<file path="config.mk">
export PLATFORM = asap7
export DESIGN_NAME = multicycle_control
export DESIGN_NICKNAME = d
export VERILOG_FILES = /design/src/rtl/multicycle_control_pkg.sv /design/src/rtl/multicycle_control_decode.sv /design/src/rtl/multicycle_control.sv
export SDC_FILE = /design/constraint.sdc
export NUM_CORES = 1
export LEC_CHECK = 0
export BUFFER_PORTS_ARGS = -buffer_cell BUFx2_ASAP7_75t_R
export CAP_MARGIN = 20
export CORE_MARGIN = 0.5
export CORE_UTILIZATION = 35
export CORNER = BC
export DETAILED_ROUTE_END_ITERATION = 7
export PLACE_DENSITY = 0.68
export REMOVE_ABC_BUFFERS = 1
export SLEW_MARGIN = 15
export SYNTH_ARGS = -nofsm -noshare
export SYNTH_HDL_FRONTEND = slang
export SYNTH_HIERARCHICAL = 1
export SYNTH_MINIMUM_KEEP_SIZE = 0
export SYNTH_SLANG_ARGS = --single-unit
export TNS_END_PERCENT = 20
</file>
<file path="constraint.sdc">
# times in ps, capacitances in fF
create_clock -name clk -period 320 [get_ports clk]
set_clock_uncertainty 20 [all_clocks]
set_input_delay 32 -clock clk [delete_from_list [all_inputs] [get_ports clk]]
set_output_delay 32 -clock clk [all_outputs]
set_load 2 [all_outputs]
</file>
<file path="src/rtl/multicycle_control_pkg.sv">
// ----------------------------------------------------------------------------
// multicycle_control_pkg
// Shared definitions for the multicycle control unit: opcode values, ALU
// operation codes, the controller state enum and the instruction class enum
// produced by opcode_decode.
// ----------------------------------------------------------------------------
package multicycle_control_pkg;

    // Opcode field values (4-bit instruction encoding).
    localparam logic [3:0] OP_AND  = 4'h0;
    localparam logic [3:0] OP_OR   = 4'h1;
    localparam logic [3:0] OP_ADD  = 4'h2;
    localparam logic [3:0] OP_SUB  = 4'h6;
    localparam logic [3:0] OP_SLT  = 4'h7;
    localparam logic [3:0] OP_LW   = 4'h8;
    localparam logic [3:0] OP_SW   = 4'hA;
    localparam logic [3:0] OP_BNE  = 4'hE;
    localparam logic [3:0] OP_HALT = 4'hF;

    // ALU operation codes.
    localparam logic [2:0] ALU_ADD = 3'b000;
    localparam logic [2:0] ALU_AND = 3'b001;
    localparam logic [2:0] ALU_OR  = 3'b010;
    localparam logic [2:0] ALU_SLT = 3'b011;
    localparam logic [2:0] ALU_SUB = 3'b100;

    // Controller states.
    typedef enum logic [2:0] {
        S_FETCH  = 3'd0,
        S_DECODE = 3'd1,
        S_EXEC   = 3'd2,
        S_MEM    = 3'd3,
        S_WB     = 3'd4,
        S_HALT   = 3'd5
    } state_t;

    // Instruction classes that steer the FSM.
    typedef enum logic [2:0] {
        CLS_RTYPE   = 3'd0,
        CLS_LOAD    = 3'd1,
        CLS_STORE   = 3'd2,
        CLS_BRANCH  = 3'd3,
        CLS_HALT    = 3'd4,
        CLS_ILLEGAL = 3'd5
    } op_class_t;

endpackage

</file>
<file path="src/rtl/multicycle_control_decode.sv">
// ----------------------------------------------------------------------------
// opcode_decode
// Purely combinational per-opcode decode: classifies the opcode and supplies
// the ALU operation and ALU source select used in EXEC.
// Ports:
//   i_op     - opcode (from the latched opcode register)
//   o_cls    - instruction class (rtype/load/store/branch/halt/illegal)
//   o_aluop  - ALU operation code
//   o_alusrc - 1 selects the sign-extended offset (lw/sw)
// ----------------------------------------------------------------------------
module opcode_decode
    import multicycle_control_pkg::*;
#(
    parameter int OP_W    = 4,
    parameter int ALUOP_W = 3
) (
    input  logic [OP_W-1:0]    i_op,
    output op_class_t          o_cls,
    output logic [ALUOP_W-1:0] o_aluop,
    output logic               o_alusrc
);

    always_comb begin
        o_cls    = CLS_ILLEGAL;
        o_aluop  = '0;
        o_alusrc = 1'b0;
        case (i_op)
            OP_W'(OP_ADD):  begin o_cls = CLS_RTYPE;  o_aluop = ALUOP_W'(ALU_ADD); end
            OP_W'(OP_AND):  begin o_cls = CLS_RTYPE;  o_aluop = ALUOP_W'(ALU_AND); end
            OP_W'(OP_OR):   begin o_cls = CLS_RTYPE;  o_aluop = ALUOP_W'(ALU_OR);  end
            OP_W'(OP_SLT):  begin o_cls = CLS_RTYPE;  o_aluop = ALUOP_W'(ALU_SLT); end
            OP_W'(OP_SUB):  begin o_cls = CLS_RTYPE;  o_aluop = ALUOP_W'(ALU_SUB); end
            // bne compares by subtraction; the zero flag decides the branch.
            OP_W'(OP_BNE):  begin o_cls = CLS_BRANCH; o_aluop = ALUOP_W'(ALU_SUB); end
            // Loads/stores add the offset to the base register.
            OP_W'(OP_LW):   begin o_cls = CLS_LOAD;   o_aluop = ALUOP_W'(ALU_ADD); o_alusrc = 1'b1; end
            OP_W'(OP_SW):   begin o_cls = CLS_STORE;  o_aluop = ALUOP_W'(ALU_ADD); o_alusrc = 1'b1; end
            OP_W'(OP_HALT): begin o_cls = CLS_HALT; end
            default:        begin o_cls = CLS_ILLEGAL; end
        endcase
    end

endmodule

</file>
<file path="src/rtl/multicycle_control.sv">
// ----------------------------------------------------------------------------
// multicycle_control
// Control FSM for a multicycle datapath: FETCH -> DECODE -> EXEC -> [MEM] ->
// [WB] -> FETCH, plus a terminal HALT state. Outputs decode the current state
// and the latched opcode only; op itself never reaches an output directly.
//
// Memory handshake: memread/memwrite are held as a request for as long as the
// FSM sits in FETCH or MEM; the access completes in the cycle where
// mem_ready=1 is sampled together with the request, and the FSM advances on
// that rising edge. mem_ready is ignored in all other states.
//
// Ports:
//   clk, rst      - clock, asynchronous active-high reset
//   op            - opcode of the fetched instruction (valid while irwrite=1)
//   zero          - ALU zero flag (used in EXEC for bne)
//   mem_ready     - memory completion
//   pcwrite       - PC <= PC+1 (FETCH completion)
//   pcwrite_br    - PC <= branch target (bne taken)
//   irwrite       - instruction register load
//   alusrc        - ALU B operand select
//   regwrite      - register file write
//   memread       - memory read request (FETCH, lw MEM)
//   memwrite      - memory write request (sw MEM)
//   memtoreg      - write-back source select (1 = ALU)
//   regdest       - destination register select (1 = rt)
//   aluop         - ALU operation
//   illegal       - one-cycle pulse on an undefined opcode
//   halted        - high in HALT
//   retired       - completed instruction count (wraps)
// ----------------------------------------------------------------------------
module multicycle_control
    import multicycle_control_pkg::*;
#(
    parameter int OP_W    = 4,
    parameter int ALUOP_W = 3,
    parameter int CNT_W   = 16
) (
    input  logic               clk,
    input  logic               rst,
    input  logic [OP_W-1:0]    op,
    input  logic               zero,
    input  logic               mem_ready,
    output logic               pcwrite,
    output logic               pcwrite_br,
    output logic               irwrite,
    output logic               alusrc,
    output logic               regwrite,
    output logic               memread,
    output logic               memwrite,
    output logic               memtoreg,
    output logic               regdest,
    output logic [ALUOP_W-1:0] aluop,
    output logic               illegal,
    output logic               halted,
    output logic [CNT_W-1:0]   retired
);

    state_t              r_state;
    state_t              w_next;
    logic [OP_W-1:0]     r_op;
    logic [CNT_W-1:0]    r_retired;

    op_class_t           w_cls;
    logic [ALUOP_W-1:0]  w_dec_aluop;
    logic                w_dec_alusrc;

    logic                w_latch;
    logic                w_retire;
    logic                w_pcwrite;
    logic                w_irwrite;
    logic                w_memread;
    logic                w_memwrite;

    opcode_decode #(
        .OP_W    (OP_W),
        .ALUOP_W (ALUOP_W)
    ) u_decode (
        .i_op     (r_op),
        .o_cls    (w_cls),
        .o_aluop  (w_dec_aluop),
        .o_alusrc (w_dec_alusrc)
    );

    always_ff @(posedge clk or posedge rst) begin
        if (rst) begin
            r_state   <= S_FETCH;
            r_op      <= '0;
            r_retired <= '0;
        end else begin
            r_state <= w_next;
            if (w_latch) begin
                r_op <= op;
            end
            if (w_retire) begin
                r_retired <= r_retired + CNT_W'(1);
            end
        end
    end

    always_comb begin
        w_next      = r_state;
        w_latch     = 1'b0;
        w_retire    = 1'b0;
        w_pcwrite   = 1'b0;
        w_irwrite   = 1'b0;
        w_memread   = 1'b0;
        w_memwrite  = 1'b0;
        pcwrite_br  = 1'b0;
        alusrc      = 1'b0;
        regwrite    = 1'b0;
        memtoreg    = 1'b0;
        regdest     = 1'b0;
        aluop       = '0;
        illegal     = 1'b0;
        halted      = 1'b0;

        case (r_state)
            S_FETCH: begin
                w_memread = 1'b1;
                if (mem_ready) begin
                    w_irwrite = 1'b1;
                    w_pcwrite = 1'b1;
                    w_latch   = 1'b1;
                    w_next    = S_DECODE;
                end
            end
            S_DECODE: begin
                case (w_cls)
                    CLS_HALT:    w_next = S_HALT;
                    CLS_ILLEGAL: begin
                        illegal = 1'b1;
                        w_next  = S_FETCH;
                    end
                    default:     w_next = S_EXEC;
                endcase
            end
            S_EXEC: begin
                aluop  = w_dec_aluop;
                alusrc = w_dec_alusrc;
                case (w_cls)
                    CLS_RTYPE:  w_next = S_WB;
                    CLS_LOAD,
                    CLS_STORE:  w_next = S_MEM;
                    CLS_BRANCH: begin
                        // Taken when the compared registers differ.
                        pcwrite_br = ~zero;
                        w_retire   = 1'b1;
                        w_next     = S_FETCH;
                    end
                    default:    w_next = S_FETCH;
                endcase
            end
            S_MEM: begin
                w_memread  = (w_cls == CLS_LOAD);
                w_memwrite = (w_cls == CLS_STORE);
                if (mem_ready) begin
                    if (w_cls == CLS_LOAD) begin
                        w_next = S_WB;
                    end else begin
                        w_retire = 1'b1;
                        w_next   = S_FETCH;
                    end
                end
            end
            S_WB: begin
                regwrite = 1'b1;
                memtoreg = (w_cls == CLS_RTYPE);
                regdest  = (w_cls == CLS_LOAD);
                w_retire = 1'b1;
                w_next   = S_FETCH;
            end
            S_HALT: begin
                halted = 1'b1;
            end
            default: begin
                w_next = S_FETCH;
            end
        endcase
    end

    // Reset holds the state in FETCH, whose request/handshake strobes would
    // otherwise be live; mask them so a reset abandons any access at once.
    assign memread  = w_memread  & ~rst;
    assign memwrite = w_memwrite & ~rst;
    assign pcwrite  = w_pcwrite  & ~rst;
    assign irwrite  = w_irwrite  & ~rst;
    assign retired  = r_retired;

endmodule
</file>
== Word level (Yosys, flattened, before mapping) ==
Index checks and enable logic that the tools add are counted.
Operators by class
  $add $sub $neg: 1
  reductions and logical operators: 8
  equal/unequal tests: 20
  multiplexer cells: 27
  bitwise logic cells: 6
Operator list (count)
  $pmux 3 s5: 2
  $add 16x1->16 const B: 1
  $eq 4x4->1 const B: 4
  $mux 1: 16
  $eq 3x2->1 const B: 4
  $eq 3x3->1 const B: 4
  $mux 3: 4
  $pmux 3 s2: 2
  $pmux 3 s4: 1
  $eq 4x3->1 const B: 2
  $eq 3x1->1 const B: 2
  $logic_not 3->1: 2
  $reduce_or 2->1: 3
  $reduce_or 5->1: 1
  $eq 4x1->1 const B: 1
  $eq 4x2->1 const B: 1
  $logic_not 4->1: 1
  $ne 2x2->1 const B: 2
  $and 1x1->1: 3
  $not 1->1: 3
  $pmux 1 s3: 1
  $reduce_and 3->1: 1
  $pmux 1 s2: 1
Storage, ports and cells
  register bits after elaboration: 23
  output and inout port bits: 30

== Depth between registers and ports, before layout ==
Gate-level depths: netlist of the first run.
  depth after elaboration: 7
  mapped depth: 11

== By module ==
Netlist of the first run, hierarchy kept.
Modules (own cells, without submodules)
  multicycle_control: cells each 151, times used 1, area each 20.718 um2
  opcode_decode: cells each 19, times used 1, area each 1.648 um2

== Least setup slack after synthesis of the first run ==
No wires, ideal clock.
  path type: flip-flop to flip-flop
  start: register r_op[2]
  end: register r_retired[3] (netlist: retired[3])
  path slack: 33.8 ps
  clock period less this slack: 286.2 ps
  data arrival time: 250.9 ps
  path buffers: 1
  stages on the path, launching flop included: 11
  required time: 284.7 ps
  path through: DFFASRHQNx1 > INVx1 > INVx3 > AO21x1 > AO22x1 > INVx1 > AND4x1 > AOI221x1 > BUFx6f > OR4x1 > XNOR2x1
On the way
  word-level cells in the longest chain between the ends: 7
Ends and longest elaborated chain
  start, declared: line multicycle_control.sv:60  | logic [OP_W-1:0] r_op;
  start signal, assigned: line multicycle_control.sv:92  | r_op <= op;
  $eq 4x2->1, or another cell as far along: line multicycle_control_decode.sv:27  | case (i_op)
  $reduce_or 5->1 (no source line)
  $pmux 3 s5 *: line multicycle_control_decode.sv:27
  via w_cls[2]: line multicycle_control.sv:63  | op_class_t w_cls;
  $eq 3x1->1: line multicycle_control.sv:157  | if (w_cls == CLS_LOAD) begin
  $mux 1: line multicycle_control.sv:157
  $mux 1: line multicycle_control.sv:156  | if (mem_ready) begin
  $pmux 1 s3 *: line multicycle_control.sv:117  | case (r_state)
  end signal, assigned: line multicycle_control.sv:95  | r_retired <= r_retired + CNT_W'(1);
  end, declared: line multicycle_control.sv:61  | logic [CNT_W-1:0] r_retired;
The timed path passes the listed nets; every way through them passes the cells marked *.
A chain may end at the register's enable or synchronous reset.

== Final worst setup path of the first run ==
  start: register r_op[2]
  end: register r_retired[2] (netlist: retired[2])
Same word-level chain as after synthesis.

==> results of run 1 <==
-- synthesized netlist by cell type --
cell type,number
OR2x6,1
AOI21x1,1
AO22x1,1
BUFx2,3
INVx3,1
NAND2x1,3
OR3x1,7
XNOR2x1,6
BUFx4f,1
OA21x2,8
OR3x4,1
OR5x1,3
BUFx6f,3
AND5x1,2
BUFx3,2
OR4x1,8
DFFASRHQNx1,23
OA211x2,3
AND4x1,3
TIEHIx1,1
INVx2,2
OAI21x1,3
NOR2x1,5
AND2x2,13
AO21x1,9
XNOR2x2,7
OR3x2,2
XOR2x2,2
AND3x1,10
AOI221x1,1
AO32x1,2
INVx1,33
-- cell families (layout without fill, tap and decap cells) --
| group | after synthesis | in the layout | share of synthesized area, % |
|---|---|---|---|
| and+or+nand+nor | 58 | 58 | 24.8 |
| buffers and inverters | 45 | 88 | 11.5 |
| AOI/OAI and AO/OA | 28 | 28 | 13.4 |
| DFF | 23 | 23 | 39.0 |
| xor gates and xnor gates | 15 | 15 | 11.1 |
| other | 1 | 23 | 0.196 |
-- state kept, by name (all words and copies together), names as in the netlist --
register  count
r_op          4
r_state       3
retired      16
-- metal layers --
metal	vias to the layer above	routed length, um
M3	92	198
M1	658	-
M7	-	0
M2	903	158
M5	0	9
M4	19	35
M6	0	0
-- worst max-delay path: cells and delay by family, from the launching register on --
| kind | cells | cell delay, ps |
|---|---|---|
| flip-flops | 1 | 42 |
| XOR/XNOR | 1 | 21 |
| AO/OA/AOI/OAI | 3 | 60 |
| AND/OR/NAND/NOR | 2 | 62 |
| buffers and inverters | 4 | 83 |
-- cell type report --
type,count,area [um^2],area share [%]
timing repair buffer,48,3.53,12.7
tie,23,1.01,3.61
clock buffer,4,0.292,1.05
multi-input combinational,101,11.0,39.5
tap,58,1.69,6.06
inverter,36,1.63,5.85
sequential,23,8.72,31.3
-- through the flow --
step	hold slack, ps	std cells	instance area (um^2)	worst slack, ps	power, uW
2_1_floorplan	16.9	183	22.4	3.02	456
5_1_grt	6.71	293	27.9	6.27	584
6_report	6.50	293	27.9	14.6	562
3_3_place_gp	25.3	280	26.9	24.1	512
4_1_cts	0.195	292	27.8	16.4	564
3_5_place_dp	25.7	280	26.9	20.8	513
-- power by group --
group / total (uW) / switching [uW] / internal (uW)
Sequential: 161 / 31.9 / 129
Combinational: 353 / 179 / 175
Clock: 48.5 / 31.7 / 16.8
-- timing repair --
item	in CTS	in global routing
gates resized for setup	0	0
endpoints found under the hold margin	27	1
hold buffers	8	1
-- path summary, 6_finish.rpt --
kind / slack (ps) / from / endpoint
max reg2reg: 15 / r_op[2] / retired[2]
max in group asynchronous: 256 / rst / retired[11]
max: 15 / r_op[2] / retired[2]
min: 6 / rst / r_op[1]
min reg2reg: 26 / retired[14] / retired[14]
min in group clk: 12 / mem_ready / r_op[1]
==> metrics, run 1 <==
status finished clean; Avg WL per Cell 1.37 um; M2 usage 14.9%; H-tree depth 1; worst skew pair latency 35 ps; full die area 80.9 um^2; hpwl dp 301 um; final hold vios 0; final setup vio count 0; Ports 38; Synth warnings 33; DRC Markers 0; RSZ-0062 raised after global routing false; busiest layer in global routing M2; post-synth top area cell DFFASRHQNx1; Synth Instances 170; # clock sinks 23; #FFs+latches synth 23; Worst Path Max Fanout 16; post-synth top area share 39.0%; GRT overflow 0; Post-CTS Setup Bufs 0; Initial DRC Count 14; # diodes 0; crit path time final 305 ps; Fillers 349; Pleak 0.0147 uW; Hold Path Class primary input to async pin; CTS Buf Count 3; slowest stage delay, CP 42 ps; largest net degree at the start of global routing 27; global-route wire length before repair 662 um; most common cell after layout, fill and taps aside BUFx2; Seq/Total Area, Yosys 39.0%; WP data required 323 ps; routed vias 1672; mapped cell area 22.4 um^2; Cell Pwr Density 20200 nW/um^2; Reg2Reg Depth 10; vias per inst 5.71; CP endpoint kind flip-flop; relative slew slack 78.7%; Crit-path slowest cell DFFASRHQNx1; synth unique cells 32; Tot GR Track Use 6.39%; M3 usage 12.7%; synth-to-layout area growth 24.7%; most frequent CP cell INVx1; root cell of the clock tree BUFx2; M4 GRT Util 2.00%; vias in the first global route 1603; Bufs on Longest Clock Path 2; FMAX 3270 MHz; fin util 44.9%; CTS tree built; routability congestion estimate 0.519; Synth area leaders DFFASRHQNx1 (39%), INVx1 (6.5%), AND2x2 (5.1%); critical path class flip-flop to flip-flop; CP startpoint kind flip-flop; worst-margin pin slew 68.2 ps; Slew Viols, Final 0; share of layout cells above drive strength 1 39.1%; most frequent cells in the layout BUFx2 (50), INVx1 (33), DFFASRHQNx1 (23), TIEHIx1 (23), AND2x2 (13); Mean Syn Cell Area 0.132 um^2; max_cap viols 0; PortBufs 37; DIE WIDTH 8.99 um; critical path cell sequence INVx1 -> INVx3 -> AO21x1 -> AO22x1 -> INVx1 -> AND4x1 -> AOI221x1 -> BUFx3 -> OR3x4 -> XNOR2x2; FP Rows 29; Arrival @ worst endpoint 309 ps; Antenna Violating Nets Remaining 0; Peak VDD IR 0.00442 V; nets 244; routed wire length 402 um; final worst path period share 95.5%; Starting Density 36.0%; clock slew at reported path FFs 27 ps; TritonRoute pass-1 iters 2; setup_tns 0 ps; core area 62.2 um^2; Die Span Y 8.99 um
No activity file was read; power rests on OpenSTA's default activity.
==> run 2: changes to the inputs <==
--- a/config.mk
+++ b/config.mk
@@ -7,10 +7,11 @@
 export LEC_CHECK = 0
 export BUFFER_PORTS_ARGS = -buffer_cell BUFx2_ASAP7_75t_R
 export CAP_MARGIN = 20
-export CORE_MARGIN = 0.5
+export CORE_MARGIN = 2.5
 export CORE_UTILIZATION = 35
 export CORNER = BC
 export DETAILED_ROUTE_END_ITERATION = 7
+export MAX_ROUTING_LAYER = M5
 export PLACE_DENSITY = 0.68
 export REMOVE_ABC_BUFFERS = 1
 export SLEW_MARGIN = 15
==> run 2 against run 1 <==
Against the previous run: non-clock buffer count grew 3; hold slack improved by 1.7 ps; global-route usage decreased by 1.9 points; combinational power rose by 3%; critical path type unchanged; core utilization up 1.9 points; via count fell by 1.3%; cell area grew 0.73%; highest routed layer unchanged.
==> metrics, run 2 (synthesis results as in run 1) <==
Avg WL per Cell 1.62 um (+18%); DRC Markers 0 (unchanged); share of layout cells above drive strength 1 39.9% (+0.77 points); placed inst area 27.1 um^2 (+0.43%); Fillers 331 (-5.2%); vias in the first global route 1518 (-5.3%); core area 60.0 um^2 (-3.4%); vias per inst 5.62 (-1.6%); H-tree depth 1 (unchanged); nets 247 (+1.2%); final hold vios 0 (unchanged); hpwl dp 393 um (+30%); Arrival @ worst endpoint 301 ps (-8 ps); M4 wire len 54 um (+54%); Peak VDD IR 0.00533 V (+21%); largest net degree at the start of global routing 18 (-33%); CTS tree built; M4 GRT Util 1.60% (-0.40 points); Pleak 0.0149 uW (+1.5%); final worst path period share 92.4% (-3.1 points); GRT overflow 0 (unchanged); routed vias 1651 (-1.3%); global-route wire length before repair 756 um (+14%); RSZ-0062 raised after global routing false; CP endpoint kind flip-flop; M3 WL 218 um (+10%); post-route cell area 28.1 um^2 (+0.73%); crit path time final 296 ps (-9.79 ps); setup_tns 0 ps (unchanged); Register Area 8.72 um^2 (unchanged); clock slew at reported path FFs 30 ps (+3 ps); max_cap viols 0 (unchanged); routability congestion estimate 0.577 (+11%); Ports 38 (unchanged); CTS Buf Count 3 (unchanged); Bufs on Longest Clock Path 2 (unchanged); multi-input logic area 11.0 um^2 (unchanged); Hold Path Class primary input to async pin; # diodes 0 (unchanged); Cell Pwr Density 20400 nW/um^2 (+1.4%); routed wire length 477 um (+19%); CP startpoint kind flip-flop; status finished clean; TritonRoute pass-1 iters 2 (unchanged); busiest layer in global routing M2; # clock sinks 23 (unchanged); Tot GR Track Use 4.48% (-1.9 points); Starting Density 37.3% (+1.3 points); relative slew slack 79.0% (+0.29 points); M2 wire length 177 um (+12%); final setup vio count 0 (unchanged); PortBufs 37 (unchanged); root cell of the clock tree BUFx2; worst-margin pin slew 67.3 ps (-0.935 ps); Initial DRC Count 33 (+19); most frequent cells in the layout BUFx2 (50), INVx1 (33), DFFASRHQNx1 (23), TIEHIx1 (23), AND2x2 (13); M3 usage 6.60% (-6.1 points); Worst Path Max Fanout 16 (unchanged); max FFs per register 16 (unchanged); full die area 169 um^2 (+110%); M2 usage 7.24% (-7.7 points); FMAX 3380 MHz (+3.3%); FP Rows 28 (-3.4%); worst skew pair latency 36 ps (+2 ps); synth-to-layout area growth 25.6%; Antenna Violating Nets Remaining 0 (unchanged); WP data required 325 ps (+2 ps); Die Span Y 13.0 um (+44%); DIE WIDTH 13.0 um (+44%); critical path class flip-flop to flip-flop; most common cell after layout, fill and taps aside BUFx2; Slew Viols, Final 0 (unchanged)
[run 2: cell count changes in the layout (fill, tap and decap cells not counted), sizes merged]
cell / before / now
BUF: 52 / 54
INV: 36 / 37
[run 2: final cells by class]
class                   instances  share of cell area (%)
repair buffers                 51                    13.4
flip-flops and latches         23                    31.0
well taps                      56                    5.81
clock inverters                 1                   0.311
inverters                      36                    5.81
tie cells                      23                    3.58
multi-input cells             101                    39.2
clock buffers                   3                   0.778
[run 2: worst paths after layout]
| kind | start | to | slack [ps] | cells past startpoint |
|---|---|---|---|---|
| min reg2reg | retired[3] | retired[3] | 26 | 2 |
| max reg2reg | r_op[2] | retired[9] | 24 | 10 |
| min in group clk | mem_ready | r_op[3] | 10 | 3 |
| max | r_op[2] | retired[9] | 24 | 10 |
| min | rst | r_state[1] | 8 | 4 |
| max in group asynchronous | rst | r_state[2] | 221 | 5 |
[run 2: power by group]
part           switching, uW  internal [uW]
clock                   35.7           15.0
combinational            181            182
sequential              32.1            129
total                    249            325
[run 2: metrics by stage]
stage	worst slack (ps)	util [%]	std cells	total power, uW	hold WS, ps
floorplan	3.02	-	183	456	16.9
global placement	33.0	45.1	280	522	24.9
detailed placement	29.3	45.1	280	525	25.2
CTS	25.6	46.8	294	578	7.03
global route	15.2	46.8	294	599	8.00
finish	24.3	46.8	294	574	8.17
[run 2: worst max-delay path: stages, from the launching register on]
cell and delay, ps:
DFFASRHQNx1 43, INVx1 26, INVx3 11, AND3x1 14, OR3x2 34, INVx2 13
OA211x2 21, AOI221x1 13, BUFx3 28, OR5x1 36, XNOR2x2 21
[run 2: per-layer routing]
layer  vias to the layer above  part of all wire (%)
M7                           -                     0
M6                           0                     0
M5                           0                   5.5
M4                          19                    11
M3                          67                    46
M2                         904                    37
M1                         661                     -
[run 2: timing repair]
item,in CTS,in global routing
setup endpoints to repair,0,0
resized for setup,0,0
hold buffers,10,0
setup buffers,0,0
hold endpoints to repair,10,0
